--- config.mk ---
export PLATFORM = asap7
export DESIGN_NAME = dbus_console_resp_flat
export DESIGN_NICKNAME = d
export VERILOG_FILES = /design/src/rtl/dbus_console_resp_if.sv /design/src/rtl/dbus_console_resp.sv /design/src/flat_wrapper.sv
export SDC_FILE = /design/constraint.sdc
export NUM_CORES = 1
export LEC_CHECK = 0
export BUFFER_PORTS_ARGS = -buffer_cell BUFx2_ASAP7_75t_R
export CAP_MARGIN = 20
export CORE_MARGIN = 2
export CORE_UTILIZATION = 60
export CORNER = BC
export DETAILED_ROUTE_END_ITERATION = 7
export GPL_TIMING_DRIVEN = 0
export HOLD_SLACK_MARGIN = 8.0
export PLACE_DENSITY_LB_ADDON = 0.05
export SETUP_SLACK_MARGIN = 5.0
export SLEW_MARGIN = 15
export SYNTH_ARGS = -nofsm -noshare
export SYNTH_HDL_FRONTEND = slang
export SYNTH_SLANG_ARGS = --single-unit
--- constraint.sdc ---
# times in ps, capacitances in fF
create_clock -name clk -period 905 [get_ports clk]
set_input_delay 135.75 -clock clk [delete_from_list [all_inputs] [get_ports clk]]
set_output_delay 135.75 -clock clk [all_outputs]
set_load 1 [all_outputs]
--- src/rtl/dbus_console_resp_if.sv ---
// Data-bus and TX byte-stream bundle for dbus_console_resp.
// The master modport drives the bus and the stream's ready; slave is the responder side.
interface dbus_console_resp_if;
    logic [31:0] addr;
    logic        re;
    logic        wr;
    logic [31:0] wdata;
    logic [31:0] rdata;
    logic        sel;
    logic        tx_valid;
    logic [7:0]  tx_byte;
    logic        tx_ready;

    modport master (
        output addr, re, wr, wdata, tx_ready,
        input  rdata, sel, tx_valid, tx_byte
    );

    modport slave (
        input  addr, re, wr, wdata, tx_ready,
        output rdata, sel, tx_valid, tx_byte
    );
endinterface

--- src/rtl/dbus_console_resp.sv ---
// Memory-mapped console responder: TXDATA/STATUS/CTRL/CYCLE registers and a TX byte FIFO
// drained over valid/ready. Define CONSOLE_DISPLAY_EN to echo drained bytes in simulation.
module dbus_console_resp #(
    parameter logic [31:0] BASE_ADDR      = 32'h0000_1000,
    parameter int          FIFO_DEPTH     = 8,
    parameter int          DATA_BUS_WIDTH = 32
) (
    input  logic                 clk,
    input  logic                 reset,
    dbus_console_resp_if.slave   bus
);
    localparam int PTR_W = $clog2(FIFO_DEPTH);
    localparam int CNT_W = PTR_W + 1;

    logic [7:0]          mem_r [FIFO_DEPTH];
    logic [PTR_W-1:0]    wr_ptr_r, rd_ptr_r, wr_ptr_n, rd_ptr_n;
    logic [CNT_W-1:0]    count_r, count_n;
    logic                enable_r, enable_n;
    logic                overflow_r, overflow_n;
    logic                tx_valid_r, tx_valid_n;
    logic [7:0]          tx_byte_r, tx_byte_n;
    logic [31:0]         cycle_r;

    logic                sel_s, wr_sel_s, push_s, status_wr_s, ctrl_wr_s, flush_s;
    logic                pop_s, full_s, empty_s, push_ok_s, overflow_set_s;
    logic [1:0]          reg_idx_s;
    logic [7:0]          count_byte_s;
    logic [DATA_BUS_WIDTH-1:0] rdata_s;
    logic                unused_s;

    assign sel_s       = (bus.addr[31:4] == BASE_ADDR[31:4]);
    assign reg_idx_s   = bus.addr[3:2];
    assign wr_sel_s    = sel_s && bus.wr;
    assign push_s      = wr_sel_s && (reg_idx_s == 2'd0);
    assign status_wr_s = wr_sel_s && (reg_idx_s == 2'd1);
    assign ctrl_wr_s   = wr_sel_s && (reg_idx_s == 2'd2);
    assign flush_s     = ctrl_wr_s && bus.wdata[1];

    assign full_s      = (count_r == CNT_W'(FIFO_DEPTH));
    assign empty_s     = (count_r == CNT_W'(0));
    // A flush discards any pop that lands on the same edge.
    assign pop_s          = tx_valid_r && bus.tx_ready && !flush_s;
    assign push_ok_s      = push_s && (!full_s || pop_s);
    assign overflow_set_s = push_s && full_s && !pop_s;
    assign count_byte_s   = 8'(count_r);
    assign unused_s       = ^{bus.addr[1:0], bus.wdata[31:8]};

    // Next-state for pointers, count, control bits and the registered stream outputs.
    always_comb begin
        wr_ptr_n   = wr_ptr_r;
        rd_ptr_n   = rd_ptr_r;
        count_n    = count_r;
        enable_n   = enable_r;
        overflow_n = overflow_r;
        if (flush_s) begin
            wr_ptr_n = '0;
            rd_ptr_n = '0;
            count_n  = '0;
        end else begin
            if (push_ok_s) begin
                wr_ptr_n = wr_ptr_r + PTR_W'(1);
            end else begin
                wr_ptr_n = wr_ptr_r;
            end
            if (pop_s) begin
                rd_ptr_n = rd_ptr_r + PTR_W'(1);
            end else begin
                rd_ptr_n = rd_ptr_r;
            end
            case ({push_ok_s, pop_s})
                2'b10:   count_n = count_r + CNT_W'(1);
                2'b01:   count_n = count_r - CNT_W'(1);
                default: count_n = count_r;
            endcase
        end
        if (ctrl_wr_s) begin
            enable_n = bus.wdata[0];
        end else begin
            enable_n = enable_r;
        end
        if (overflow_set_s) begin
            overflow_n = 1'b1;
        end else if (status_wr_s && bus.wdata[2]) begin
            overflow_n = 1'b0;
        end else begin
            overflow_n = overflow_r;
        end
        tx_valid_n = enable_n && (count_n != CNT_W'(0));
        // The new head may be the byte being written this very edge.
        if (push_ok_s && (wr_ptr_r == rd_ptr_n)) begin
            tx_byte_n = bus.wdata[7:0];
        end else begin
            tx_byte_n = mem_r[rd_ptr_n];
        end
    end

    // Register state; reset release is expected to arrive already synchronised to clk.
    always_ff @(posedge clk or negedge reset) begin
        if (!reset) begin
            wr_ptr_r   <= '0;
            rd_ptr_r   <= '0;
            count_r    <= '0;
            enable_r   <= 1'b1;
            overflow_r <= 1'b0;
            tx_valid_r <= 1'b0;
            tx_byte_r  <= 8'h00;
            cycle_r    <= 32'h0000_0000;
        end else begin
            wr_ptr_r   <= wr_ptr_n;
            rd_ptr_r   <= rd_ptr_n;
            count_r    <= count_n;
            enable_r   <= enable_n;
            overflow_r <= overflow_n;
            tx_valid_r <= tx_valid_n;
            tx_byte_r  <= tx_byte_n;
            cycle_r    <= cycle_r + 32'd1;
        end
    end

    // FIFO storage.
    always_ff @(posedge clk or negedge reset) begin
        if (!reset) begin
            for (int i = 0; i < FIFO_DEPTH; i++) begin
                mem_r[i] <= 8'h00;
            end
        end else if (push_ok_s) begin
            mem_r[wr_ptr_r] <= bus.wdata[7:0];
        end
    end

    // Zero-wait-state read mux; values are the pre-edge register contents.
    always_comb begin
        rdata_s = 32'h0000_0000;
        if (sel_s && bus.re) begin
            case (reg_idx_s)
                2'd0:    rdata_s = 32'h0000_0000;
                2'd1:    rdata_s = {16'h0000, count_byte_s, 5'b00000, overflow_r, empty_s, full_s};
                2'd2:    rdata_s = {31'h0000_0000, enable_r};
                2'd3:    rdata_s = cycle_r;
                default: rdata_s = 32'h0000_0000;
            endcase
        end else begin
            rdata_s = 32'h0000_0000;
        end
    end

    assign bus.rdata    = rdata_s;
    assign bus.sel      = sel_s;
    assign bus.tx_valid = tx_valid_r;
    assign bus.tx_byte  = tx_byte_r;

`ifdef CONSOLE_DISPLAY_EN
    // Simulation echo of drained bytes and overflow events.
    always @(posedge clk) begin
        if (reset && tx_valid_r && bus.tx_ready) begin
            $write("%c", tx_byte_r);
        end
        if (reset && overflow_set_s && !overflow_r) begin
            $write("\n[console] warning: TX overflow at cycle %0d\n", cycle_r);
        end
    end
`endif

endmodule

--- src/flat_wrapper.sv ---
// flat-port wrapper written by rule: the top's interface ports become plain ports
module dbus_console_resp_flat 
#(
    parameter logic [31:0] BASE_ADDR      = 32'h0000_1000,
    parameter int          FIFO_DEPTH     = 8,
    parameter int          DATA_BUS_WIDTH = 32
)
  (clk, reset, bus_addr, bus_re, bus_wr, bus_wdata, bus_tx_ready, bus_rdata, bus_sel, bus_tx_valid, bus_tx_byte);
  dbus_console_resp_if bus_i ();
  input  logic clk;
  input  logic reset;
  input wire logic [$bits(bus_i.addr)-1:0] bus_addr;
  input wire logic [$bits(bus_i.re)-1:0] bus_re;
  input wire logic [$bits(bus_i.wr)-1:0] bus_wr;
  input wire logic [$bits(bus_i.wdata)-1:0] bus_wdata;
  input wire logic [$bits(bus_i.tx_ready)-1:0] bus_tx_ready;
  output wire logic [$bits(bus_i.rdata)-1:0] bus_rdata;
  output wire logic [$bits(bus_i.sel)-1:0] bus_sel;
  output wire logic [$bits(bus_i.tx_valid)-1:0] bus_tx_valid;
  output wire logic [$bits(bus_i.tx_byte)-1:0] bus_tx_byte;
  assign bus_i.addr = bus_addr;
  assign bus_i.re = bus_re;
  assign bus_i.wr = bus_wr;
  assign bus_i.wdata = bus_wdata;
  assign bus_i.tx_ready = bus_tx_ready;
  assign bus_rdata = bus_i.rdata;
  assign bus_sel = bus_i.sel;
  assign bus_tx_valid = bus_i.tx_valid;
  assign bus_tx_byte = bus_i.tx_byte;
  dbus_console_resp #(.BASE_ADDR(BASE_ADDR), .FIFO_DEPTH(FIFO_DEPTH), .DATA_BUS_WIDTH(DATA_BUS_WIDTH)) u_core (.clk(clk), .reset(reset), .bus(bus_i));
endmodule
Yosys cells after proc, flatten, opt, wreduce, memory -nomap -nowiden
Index checks and enable logic that the tools add are counted.
{"block": "op_classes", "div": 0, "n_reduce_logical": 24, "bitwise": 2, "order_cmp": 3, "n_shift": 0, "n_eq_ne": 8, "n_mux": 18, "add_sub_neg": 5, "n_mul": 0}
{"op": "case mux 32 bit (4 select lines)", "count": 1}
{"op": "bitwise mux 64 bit", "count": 1}
{"op": "adder 32 x 1 -> 32 bit (second input constant)", "count": 1}
{"op": "two-way mux 32 bit", "count": 1}
{"op": "two-way mux 8 bit", "count": 4}
{"op": "equality test 28 x 9 -> 1 bit (second input constant)", "count": 1}
{"op": "binary-select mux 8 bit (select 3 bit)", "count": 1}
{"op": "demux 8 bit (select 3 bit)", "count": 1}
{"op": "logical AND 1 bit", "count": 15}
{"op": "two-way mux 3 bit", "count": 4}
{"op": ">= comparator 4 bit (second input constant)", "count": 2}
{"op": "NOT 3 -> 4 bit", "count": 2}
{"op": "case mux 4 bit (2 select lines)", "count": 1}
{"op": "adder 3 x 1 -> 3 bit (second input constant)", "count": 2}
{"op": "equality test 2 bit (second input constant)", "count": 3}
{"op": "adder 4 x 1 -> 4 bit (second input constant)", "count": 1}
{"op": "equality test 2 x 1 -> 1 bit (second input constant)", "count": 2}
{"op": "equality test 4 bit (second input constant)", "count": 1}
{"op": "zero test 4 bit", "count": 1}
{"op": "less-than comparator 4 x 1 -> 1 bit (second input constant)", "count": 1}
{"op": "two-way mux 4 bit", "count": 1}
{"op": "nonzero test 2 bit", "count": 2}
{"op": "nonzero test 4 bit", "count": 1}
{"op": "subtractor 4 x 1 -> 4 bit (second input constant)", "count": 1}
{"op": "other kinds (5)", "count": 9}
{"block": "word_totals", "ram_bits": 0, "register_bits": 117, "input_bits": 69, "elab_cells": 76, "n_memories": 0, "out_inout_bits": 42, "romBits": 0, "latch_bits": 0}

Longest topological paths before layout
Gate-level depths: netlist (run 1).
{"block": "logic_depth", "depth_word": 13, "depth_mapped": 14, "mapped_depth_nobuf": 11}

Worst setup path after synthesis (run 1)
No wires, ideal clock.
{"block": "synth_timing", "path_kind": "input -> output", "from": "input bus_addr[22]", "to": "output bus_rdata[12]", "path_buffers": 1, "path_slack_ps": 446.3, "arrival_time_ps": 323.0, "stages": 7, "required_time_ps": 769.2, "cell_sequence": "OR4x1 -> OR5x1 -> NOR3x1 -> AND3x1 -> NAND2x1 -> BUFx2 -> NOR2x1"}
{"block": "synth_via", "elab_chain_cells": 3}
{"element": "start, declared", "line": "flat_wrapper.sv:12", "source": "input wire logic [$bits(bus_i.addr)-1:0] bus_addr;"}
{"element": "equality test 28 x 9 -> 1 bit", "line": "dbus_console_resp.sv:31", "source": "assign sel_s = (bus.addr[31:4] == BASE_ADDR[31:4]);"}
{"element": "named net bus_sel", "line": "flat_wrapper.sv:18", "source": "output wire logic [$bits(bus_i.sel)-1:0] bus_sel;"}
{"element": "logical AND 1 bit", "line": "dbus_console_resp.sv:134", "source": "if (sel_s && bus.re) begin"}
{"element": "two-way mux 32 bit", "line": "dbus_console_resp.sv:134"}
{"element": "end, declared", "line": "flat_wrapper.sv:17", "source": "output wire logic [$bits(bus_i.rdata)-1:0] bus_rdata;"}
The timed path passes the listed nets, and every way through them passes these cells.

Worst setup path after layout (run 1)
{"block": "layout_timing", "from": "input bus_addr[9]", "to": "output bus_rdata[14]"}
{"block": "layout_via", "elab_chain_cells": 3}
{"element": "equality test 28 x 9 -> 1 bit", "line": "dbus_console_resp.sv:31"}
{"element": "logical AND 1 bit", "line": "dbus_console_resp.sv:134"}
{"element": "two-way mux 32 bit", "line": "dbus_console_resp.sv:134"}
No other way between the ends.

==> results.md, run 1 <==
- Hold Vio Cnt, Final: 0
- Setup CP Type: input pin to primary output
- Fmax: 1.97 GHz
- Post-DRT Antenna Nets: 0
- All-Layer GR Usage: 9.14%
- Most frequent cells in the layout: BUFx2, DFFASRHQNx1, TIEHIx1
- Final Instance Count excl. Fillers: 934
- Max Cap Violations: 0
- Clk slew on worst S/H paths: 11 ps
- # diodes: 0
- RSZ-0062 raised after global routing: no
- Clock latency on the worst-skew pair: 62 ps
- Net Sw Frac: 24.0%
- Clk pwr share: 58.0%
- Die ar.: 271 sq um
- Syn Std Cell Area: 93.0 sq um
- Yosys reg bits: 117
- Crit path launch: bus_addr[9]
- Pwr Density: 3740 nW/um^2
- Ratio of final minimum period to clock period: 56.0%
- Cell Int Power: 320 uW
- Status: finished clean
- DR vias: 6661
- Startpoint types: input pin
- CTS sink cnt: 117
- Max Slew Vio Count: 0
- HP Start: u_core.cycle_r[0]$_DFF_PN0_
- Crit end category: primary output
- Worst hold path depth: 0
- Core area: 150 sq um
- Wire length on M2: 701 um
- Area grow syn2layout: 20.9%
- Initial DRC count: 200
- Slew headroom: 74.4%
- TritonCTS clock tree: built
- Number of global-route vias before repair: 6006
- Synth warn: 1
- Total gr overflow: 0
- Synth Area per Inst: 0.150 sq um
- Commonest non-fill, non-tap cell in the layout: BUFx2
- # rows: 45
- IO Count: 111
- Htree depth: 4
- Initial core utilization: 61.9%
- Leak: 63.4 nW
- Seq/Total Area, Yosys: 47.7%
- Launch point of the worst reg-to-reg path: u_core.cycle_r[0]$_DFF_PN0_
- Pre-antenna DRT Iters: 3
- CP arrival: 371 ps
- Clock skew: 4.02 ps
- Drt total wl: 2.02 mm
- Setup violations, final: 0
- Combinational share of power: 6.4%
- Placed insts: 903
- Hold Crit Class: flop to flop
- Clk root buf: BUFx4
- DRC viols: 0
- Seq pwr share: 35.6%
- Max FO, Critical Path: 10
- Hold buffer count at CTS: 0
- CTS Buffer Depth: 2
- Share of cells above drive strength 1: 35.4%
- DR WL M4: 307 um
- First-pass GRT wire length: 3.15 mm
- Clock buffers created by TritonCTS: 17
- Buffers on Ports: 76
- Ys flop type: DFFASRHQNx1
- Routed wire per std cell: 2.16 um
- Die Wd: 16.4 um
- Die height: 16.4 um
- TNS Setup: 0 ps
- Largest net degree at the start of global routing: 49
- DP Wirelength: 1.49 mm
- Worst vdd ir: 0.00145 V
- Netlist cell types: 34
- Tmin final: 507 ps
- Post-Syn Instances: 619
- Worst EP required: 769 ps
- Switch Pwr: 101 uW
- Post-CTS Setup Repair Bufs: 0
- Worst-margin pin slew: 82.0 ps
- Reg2reg path depth: 8
- Routability-driven placement congestion ratio: 0.594
- NumNets Final: 902
- M3 routed wirelength: 950 um
- Via density: 7.13
- Post-cts sizing count: 0
- Async set-reset flop share out of synthesis: 100%
[power by group through the flow]
| stage | registers (mW) | logic (mW) | clock network (mW) |
|---|---|---|---|
| floorplan | 0.153 | 0.0145 | 0 |
| global placement | 0.154 | 0.0249 | 0 |
| detailed placement | 0.153 | 0.0264 | 0 |
| CTS | 0.150 | 0.0265 | 0.245 |
| global route | 0.150 | 0.0283 | 0.252 |
| finish | 0.150 | 0.0268 | 0.244 |
[sequential cells by signal (all words and copies together), names as in the netlist]
name	flops
u_core.cycle_r	32
u_core.wr_ptr_r	3
u_core.enable_r	1
u_core.rd_ptr_r	3
u_core.bus.tx_valid	1
u_core.overflow_r	1
u_core.count_r	4
u_core.mem_r	64
u_core.bus.tx_byte	8
[kinds of logic after synthesis]
| logic type | Yosys count | synth area share (%) |
|---|---|---|
| other | 1 | 0.0470 |
| flip-flops | 117 | 47.7 |
| adder cells (fa/ha/maj) | 1 | 0.220 |
| AO/OA/AOI/OAI | 150 | 19.3 |
| buffers and inverters | 107 | 6.43 |
| XOR/XNOR | 28 | 4.83 |
| AND/OR/NAND/NOR | 215 | 21.5 |
[Yosys cell counts (7+ instances only)]
cell | count | area (sq um)
OR5x1 | 13 | 1.52
NAND2x1 | 76 | 6.65
OR3x1 | 7 | 0.612
OR4x1 | 13 | 1.33
AO221x1 | 16 | 2.33
DFFASRHQNx1 | 117 | 44.4
OA22x2 | 10 | 1.46
AO21x1 | 17 | 1.49
AND2x2 | 20 | 1.75
XOR2x2 | 20 | 3.21
AOI211x1 | 18 | 3.15
INVx1 | 63 | 2.76
AND3x1 | 40 | 3.50
XNOR2x2 | 8 | 1.28
OA21x2 | 67 | 6.84
OAI21x1 | 10 | 1.17
BUFx2 | 43 | 3.13
NOR2x1 | 28 | 2.45
[through the flow]
step / hold WS, ps / utilization (%) / total power, mW / setup slack (ps) / cell area [sq um]
after floorplan: 38.8 / - / 0.167 / 446 / 98.1
final: 40.8 / 74.8 / 0.421 / 398 / 112
after detailed placement: 41.4 / 71.1 / 0.179 / 403 / 107
after global routing: 42.1 / 74.8 / 0.430 / 391 / 112
after global placement: 40.1 / 70.7 / 0.179 / 404 / 106
after CTS: 40.6 / 74.8 / 0.422 / 402 / 112
[layer usage]
layer | vias to the layer above | part of all wire [%] | global-route usage [%]
M4 | 60 | 15 | 4.01
M6 | 0 | 0.15 | 0
M5 | 2 | 2.7 | 2.17
M3 | 516 | 47 | 17.1
M7 | - | 0 | 0
M2 | 3666 | 35 | 21.7
M1 | 2417 | - | -
[path summary, 6_finish.rpt]
path	endpoint	slack, ps
setup / recovery	bus_rdata[14]	398
hold / removal	u_core.cycle_r[0]$_DFF_PN0_	41
setup reg to reg	u_core.cycle_r[31]$_DFF_PN0_	547
hold reg to reg	u_core.cycle_r[0]$_DFF_PN0_	41
max in group asynchronous	u_core.enable_r$_DFF_PN1_	743
min in group asynchronous	u_core.mem_r[31]$_DFFE_PN0P_	78
[worst max-delay path, stage by stage]
cell and delay (ps):
BUFx2 11, OR4x1 25, OR5x1 41, NOR3x1 24, AND3x1 34, NAND2x1 29, BUFx2 37, NOR2x1 12
BUFx2 15
[layout make-up]
cell class              instances  area (sq um)
plain buffers                  44          3.22
clock buffers                  27          5.21
clock inverters                 4         0.350
fillers                       766          37.8
inverters                      63          2.76
multi-input cells             394          42.6
flip-flops and latches        117          44.4
well taps                      90          2.62
tie cells                     117          5.12
repair buffers                 78          6.20
Power figures use the tool's default switching activity.
==> run 2: changes to the inputs <==
--- a/config.mk
+++ b/config.mk
@@ -5,10 +5,11 @@
 export SDC_FILE = /design/constraint.sdc
 export NUM_CORES = 1
 export LEC_CHECK = 0
+export ABC_AREA = 1
 export BUFFER_PORTS_ARGS = -buffer_cell BUFx2_ASAP7_75t_R
 export CAP_MARGIN = 20
 export CORE_MARGIN = 2
-export CORE_UTILIZATION = 60
+export CORE_UTILIZATION = 53
 export CORNER = BC
 export DETAILED_ROUTE_END_ITERATION = 7
 export GPL_TIMING_DRIVEN = 0
==> constraint.sdc (replaced) <==
# times in ps, capacitances in fF
create_clock -name clk -period 410 [get_ports clk]
set_input_delay 61.5 -clock clk [delete_from_list [all_inputs] [get_ports clk]]
set_output_delay 61.5 -clock clk [all_outputs]
set_load 1 [all_outputs]
==> run 2 against run 1 <==
Compared with the run above: area after synthesis up 11%; first-iteration DRC count down 23%; clock power up 120%; global-route usage down 0.89 points; flip-flop and latch count unchanged; critical path depth up 5; cell area up 9.7%; setup slack worse by 310 ps; critical path type is now flop to flop; critical endpoint is now u_core.cycle_r[31]$_DFF_PN0_.
==> results.md, run 2 <==
- Status: finished clean
- Routability-driven placement congestion ratio: 0.571
- DRC viols: 0
- Async set-reset flop share out of synthesis: 100%
- Most frequent cell after synthesis: DFFASRHQNx1
- Setup WS post-layout: 90.7 ps
- Max FO, Critical Path: 6
- Number of global-route vias before repair: 6852
- Seq/Total Area, Yosys: 43.0%
- Crit end category: flop
- Largest net degree at the start of global routing: 50
- Pwr Density: 12400 nW/um^2
- Yosys reg bits: 117
- Core area: 191 sq um
- Synth cell count leaders: DFFASRHQNx1, NOR2x1, INVx1, AO21x1
- Hold Crit Class: input pin to asynchronous set/reset pin
- Pre-antenna DRT Iters: 4
- Die ar.: 322 sq um
- Cell Area, Placed: 118 sq um
- Post-CTS Setup Repair Bufs: 0
- Launch point of the worst reg-to-reg path: u_core.cycle_r[0]$_DFF_PN0_
- Slack of the worst reg-to-reg path: 91 ps
- Max Cap Violations: 0
- Power, Total: 1.53 mW
- Final Instance Count excl. Fillers: 1094
- Clock buffers created by TritonCTS: 17
- Post-Syn Instances: 759
- Placed insts: 1062
- TritonCTS clock tree: built
- Post-DRT Antenna Nets: 0
- CTS sink cnt: 117
- Clock latency on the worst-skew pair: 63 ps
- Tmin final: 319 ps
- # diodes: 0
- Top reg by flops: u_core.mem_r
- Drt total wl: 2.13 mm
- All-Layer GR Usage: 8.25%
- Fmax: 3.13 GHz
- CP arrival: 367 ps
- Max reg flops: 64
- Top post-synthesis cells by area: DFFASRHQNx1, NOR2x1, OAI21x1, AO21x1, NAND2x1
- Total gr overflow: 0
- Area grow syn2layout: 19.6%
- Largest area contributor in the netlist: DFFASRHQNx1
- Max Slew Vio Count: 0
- Reg2reg path depth: 14
- Setup CP Type: flop to flop
- Htree depth: 4
- Die height: 17.9 um
- Syn Std Cell Area: 103 sq um
- First-pass GRT wire length: 3.44 mm
- Initial core utilization: 53.9%
- Hold Vio Cnt, Final: 0
- DP Wirelength: 1.65 mm
- Clock skew: 4.63 ps
- Worst EP required: 458 ps
- Buffers on Ports: 83
- Ratio of final minimum period to clock period: 77.9%
- NumNets Final: 1050
- Routed wire per std cell: 1.95 um
- Worst-margin pin slew: 91.9 ps
- Most frequent cells in the layout: DFFASRHQNx1, TIEHIx1, NOR2x1
- Reg-to-reg critical path endpoint: u_core.cycle_r[31]$_DFF_PN0_
- Setup violations, final: 0
- Via density: 6.51
- Clk root buf: BUFx4
- Clk slew on worst S/H paths: 11 ps
- Synth warn: 1
- Worst vdd ir: 0.00402 V
- Die Wd: 17.9 um
- Cell area after layout: 123 sq um
- Synth top area share: 43.0%
- # rows: 51
- RSZ-0062 raised after global routing: no
- Ys flop type: DFFASRHQNx1
- TNS Setup: 0 ps
- IO Count: 111
- Slew headroom: 71.3%
- Pre-CTS setup slack: 72.9 ps
- Initial DRC count: 155
- Leak: 65.4 nW
- Netlist cell types: 30
- Synth Area per Inst: 0.136 sq um
- Startpoint types: flop
- DR vias: 7122
- Fill cells: 1088
- Share of cells above drive strength 1: 23.6%
- CTS Buffer Depth: 2
[run 2: worst max-delay path by stage]
stage               slack, ps                         endpoint                   startpoint  cells past startpoint
finish                     91     u_core.cycle_r[31]$_DFF_PN0_  u_core.cycle_r[0]$_DFF_PN0_                     14
global route               73     u_core.cycle_r[31]$_DFF_PN0_  u_core.cycle_r[0]$_DFF_PN0_                     14
CTS                        89     u_core.cycle_r[31]$_DFF_PN0_  u_core.cycle_r[0]$_DFF_PN0_                     14
detailed placement         73    u_core.bus.tx_valid$_DFF_PN0_                  bus_addr[4]                     17
global placement           76  u_core.bus.tx_byte[1]$_DFF_PN0_                 bus_addr[11]                     16
floorplan                 107    u_core.bus.tx_valid$_DFF_PN0_                  bus_addr[4]                     16
[run 2: layout make-up]
class	instances	area (sq um)	share of cell area [%]
multi-input cells	494	51.0	41.3
flip-flops and latches	117	44.4	36.0
repair buffers	86	6.78	5.50
inverters	117	5.22	4.23
tie cells	117	5.12	4.15
clock buffers	23	4.71	3.82
well taps	102	2.97	2.41
plain buffers	30	2.52	2.05
clock inverters	8	0.700	0.567
[run 2: routing by layer]
metal  global-route usage, %  share of wire, %  vias up  wire (um)
M7                         0                 0        -          0
M6                         0                 0        0          0
M5                      2.57               4.0        0         86
M4                      3.20               9.0       72        192
M3                      17.2                52      374       1100
M2                      17.2                35     3948        753
M1                         -                 -     2728          -
[run 2: critical path, cell delays in order (launching register included)]
cell         delay (ps)
DFFASRHQNx1          52
NOR2x1               15
AND2x2               20
NAND2x1              12
NOR2x1               14
NAND2x1              15
NOR2x1               12
AND2x2               20
NAND2x1              15
NOR2x1               25
AND2x2               27
NAND3x1              20
NOR2x1               17
NAND2x1              12
XOR2x2               25
[run 2: cells by family (layout without fill, tap and decap cells)]
kind of cell | after synthesis | count (layout) | synth area share (%)
adders and majority gates | 1 | 1 | 0.198
AOI/OAI and AO/OA | 175 | 175 | 17.8
DFF | 117 | 117 | 43.0
buffers and inverters | 147 | 264 | 7.51
xor gates and xnor gates | 32 | 32 | 4.98
other | 1 | 117 | 0.0424
and+or+nand+nor | 286 | 286 | 26.5
[run 2: power by group]
group | internal (mW) | switching [mW] | total, mW
Combinational | 0.219 | 0.414 | 0.633
Clock | 0.334 | 0.195 | 0.529
Sequential | 0.348 | 0.0174 | 0.365
[run 2: metrics by stage]
stage	hold WS [ps]	utilization [%]
6_report	16.7	64.5
5_1_grt	13.6	64.5
4_1_cts	17.1	64.5
3_5_place_dp	39.4	61.7
3_3_place_gp	39.5	61.3
2_1_floorplan	35.7	-
[run 2: what timing repair did]
item | CTS | global route
hold buffers | 1 | 0
resized for setup | 0 | 0
hold endpoints to repair | 20 | 0
==> run 3: changes to the inputs <==
--- a/config.mk
+++ b/config.mk
@@ -9,7 +9,7 @@
 export BUFFER_PORTS_ARGS = -buffer_cell BUFx2_ASAP7_75t_R
 export CAP_MARGIN = 20
 export CORE_MARGIN = 2
-export CORE_UTILIZATION = 53
+export CORE_UTILIZATION = 59
 export CORNER = BC
 export DETAILED_ROUTE_END_ITERATION = 7
 export GPL_TIMING_DRIVEN = 0
==> constraint.sdc (replaced) <==
# times in ps, capacitances in fF
create_clock -name clk -period 295 [get_ports clk]
set_input_delay 44.25 -clock clk [delete_from_list [all_inputs] [get_ports clk]]
set_output_delay 44.25 -clock clk [all_outputs]
set_load 1 [all_outputs]
==> run 3 against run 2 <==
Compared with the run above: core utilization is 8.7 points higher; fmax is 13% higher; die area is 8.0% lower; clock skew is 1.1 ps lower; global-route usage is 0.45 points higher; clock power is 26% higher; sequential share of layout area is 0.34 points lower; non-clock buffer count is 18 higher; cell area is 0.95% higher.
==> results.md, run 3 (synthesized netlist as in run 2, its figures left out) <==
- All-Layer GR Usage: 8.70%
- Status: finished clean
- Multi-input gate area: 51.3 sq um
- # diodes: 0
- CP Buf/Inv Count: 5
- Clock latency on the worst-skew pair: 62 ps
- Buffers on Ports: 83
- Worst-margin pin slew: 76.0 ps
- IO Count: 111
- NumNets Final: 1068
- Slowest stage cell, crit path: DFFASRHQNx1
- Tmin final: 282 ps
- First-pass GRT wire length: 3.37 mm
- Worst vdd ir: 0.00627 V
- Most frequent cells in the layout: DFFASRHQNx1, TIEHIx1, NOR2x1
- Leak: 66.6 nW
- Reg2reg path depth: 12
- Pre-antenna DRT Iters: 4
- Crit-path max cell delay: 57 ps
- CTS Buffer Depth: 2
- Top reg by flops: u_core.mem_r
- Launch point of the worst reg-to-reg path: u_core.count_r[1]$_DFF_PN0_
- Total gr overflow: 0
- # rows: 48
- HP Start: bus_wdata[4]
- Ratio of final minimum period to clock period: 95.7%
- Via density: 6.53
- Clock buffers created by TritonCTS: 17
- Slack of the worst reg-to-reg path: 13 ps
- Max Slew Vio Count: 0
- TNS Setup: 0 ps
- DR vias: 7219
- Fill cells: 908
- TritonCTS clock tree: built
- Core area: 170 sq um
- Max Cap Violations: 0
- CP delay by family, top: simple AND/OR/NAND/NOR gates
- Initial core utilization: 60.6%
- CTS sink cnt: 117
- Power, Total: 2.06 mW
- Crit end category: flop
- Area grow syn2layout: 20.8%
- Clock skew: 3.54 ps
- Post-DRT Antenna Nets: 0
- CP arrival: 328 ps
- Startpoint types: flop
- Worst EP required: 341 ps
- DRC viols: 0
- Worst hold slack: 14.5 ps
- Number of global-route vias before repair: 6815
- Fmax: 3.54 GHz
- Initial DRC count: 112
- Setup violations, final: 0
- Htree depth: 4
- Max FO, Critical Path: 10
- Die height: 17.2 um
- Crit path depth: 12
- Worst hold path depth: 4
- Die ar.: 296 sq um
- Pwr Density: 16500 nW/um^2
- Routability-driven placement congestion ratio: 0.601
- RSZ-0062 raised after global routing: no
- Crit path cell chain: AND3x1 -> AND2x2 -> INVx1 -> NOR2x1 -> INVx1 -> NAND2x1 -> INVx1 -> AND4x1 -> BUFx3 -> BUFx3 -> NAND2x1 -> OAI21x1
- Crit path launch: u_core.count_r[1]$_DFF_PN0_
- FF+latch area: 44.4 sq um
- Drt total wl: 2.09 mm
- Max reg flops: 64
- Share of cells above drive strength 1: 25.3%
- Hold Vio Cnt, Final: 0
- CP most frequent cell: INVx1
- Setup CP Type: flop to flop
- Slew headroom: 76.2%
- DP Wirelength: 1.61 mm
- Die Wd: 17.2 um
- Largest net degree at the start of global routing: 55
- Hold Crit Class: input pin to flop
- Clk slew on worst S/H paths: 11 ps
- Clk root buf: BUFx4
- Routed wire per std cell: 1.89 um
## run 3: cell count changes in the layout (fill, tap and decap cells not counted), sizes merged
cell	before	now
BUF	139	157
INV	125	124
## run 3: final timing paths
check / end
max in group asynchronous: u_core.enable_r$_DFF_PN1_
hold / removal: u_core.mem_r[12]$_DFFE_PN0P_
setup / recovery: u_core.mem_r[13]$_DFFE_PN0P_
setup reg to reg: u_core.mem_r[13]$_DFFE_PN0P_
hold reg to reg: u_core.mem_r[9]$_DFFE_PN0P_
min in group asynchronous: u_core.mem_r[43]$_DFFE_PN0P_
## run 3: layout make-up
| type | count | share of cell area [%] |
|---|---|---|
| Clock buffer | 23 | 3.48 |
| Timing Repair Buffer | 104 | 6.64 |
| Clock inverter | 7 | 0.445 |
| Multi-Input combinational cell | 494 | 41.2 |
| Tap cell | 96 | 2.25 |
| Tie cell | 117 | 4.11 |
| Inverter | 117 | 4.19 |
| Buffer | 30 | 2.03 |
| Sequential cell | 117 | 35.6 |
## run 3: repair_timing
action / 4_1_cts / 5_1_grt
endpoints found under the setup margin: 8 / 10
hold buffers: 10 / 1
endpoints found under the hold margin: 40 / 3
resized for setup: 1 / 3
pin swaps: 1 / 3
setup buffers: 5 / 3
## run 3: power by group
part / leakage, nW / switching, mW / internal, mW
sequential: 13.0 / 0.0212 / 0.484
combinational: 49.1 / 0.576 / 0.309
clock: 4.45 / 0.253 / 0.416
total: 66.6 / 0.850 / 1.21
## run 3: stage by stage
stage / util (%) / worst slack, ps / cell area, sq um / std cells
4_1_cts: 72.9 / 10.3 / 124 / 1101
3_5_place_dp: 69.3 / -24.8 / 118 / 1056
5_1_grt: 73.2 / 4.18 / 124 / 1105
6_report: 73.2 / 12.8 / 124 / 1105
2_1_floorplan: - / 7.56 / 108 / 875
3_3_place_gp: 68.9 / -20.8 / 117 / 1054
## run 3: worst reg2reg max path, delay by kind of cell (launching register included)
kind / cells / stage delay [ps]
AND/OR/NAND/NOR: 6 / 113
AO/OA/AOI/OAI: 1 / 7
buffers and inverters: 5 / 90
flip-flops: 1 / 57
## run 3: per-layer routing
metal	vias up	wire length, um	global-route usage, %
M2	3983	702	18.2
M1	2762	-	-
M7	-	0	0
M3	396	1070	17.8
M6	0	0	0
M4	78	220	3.18
M5	0	99	3.25
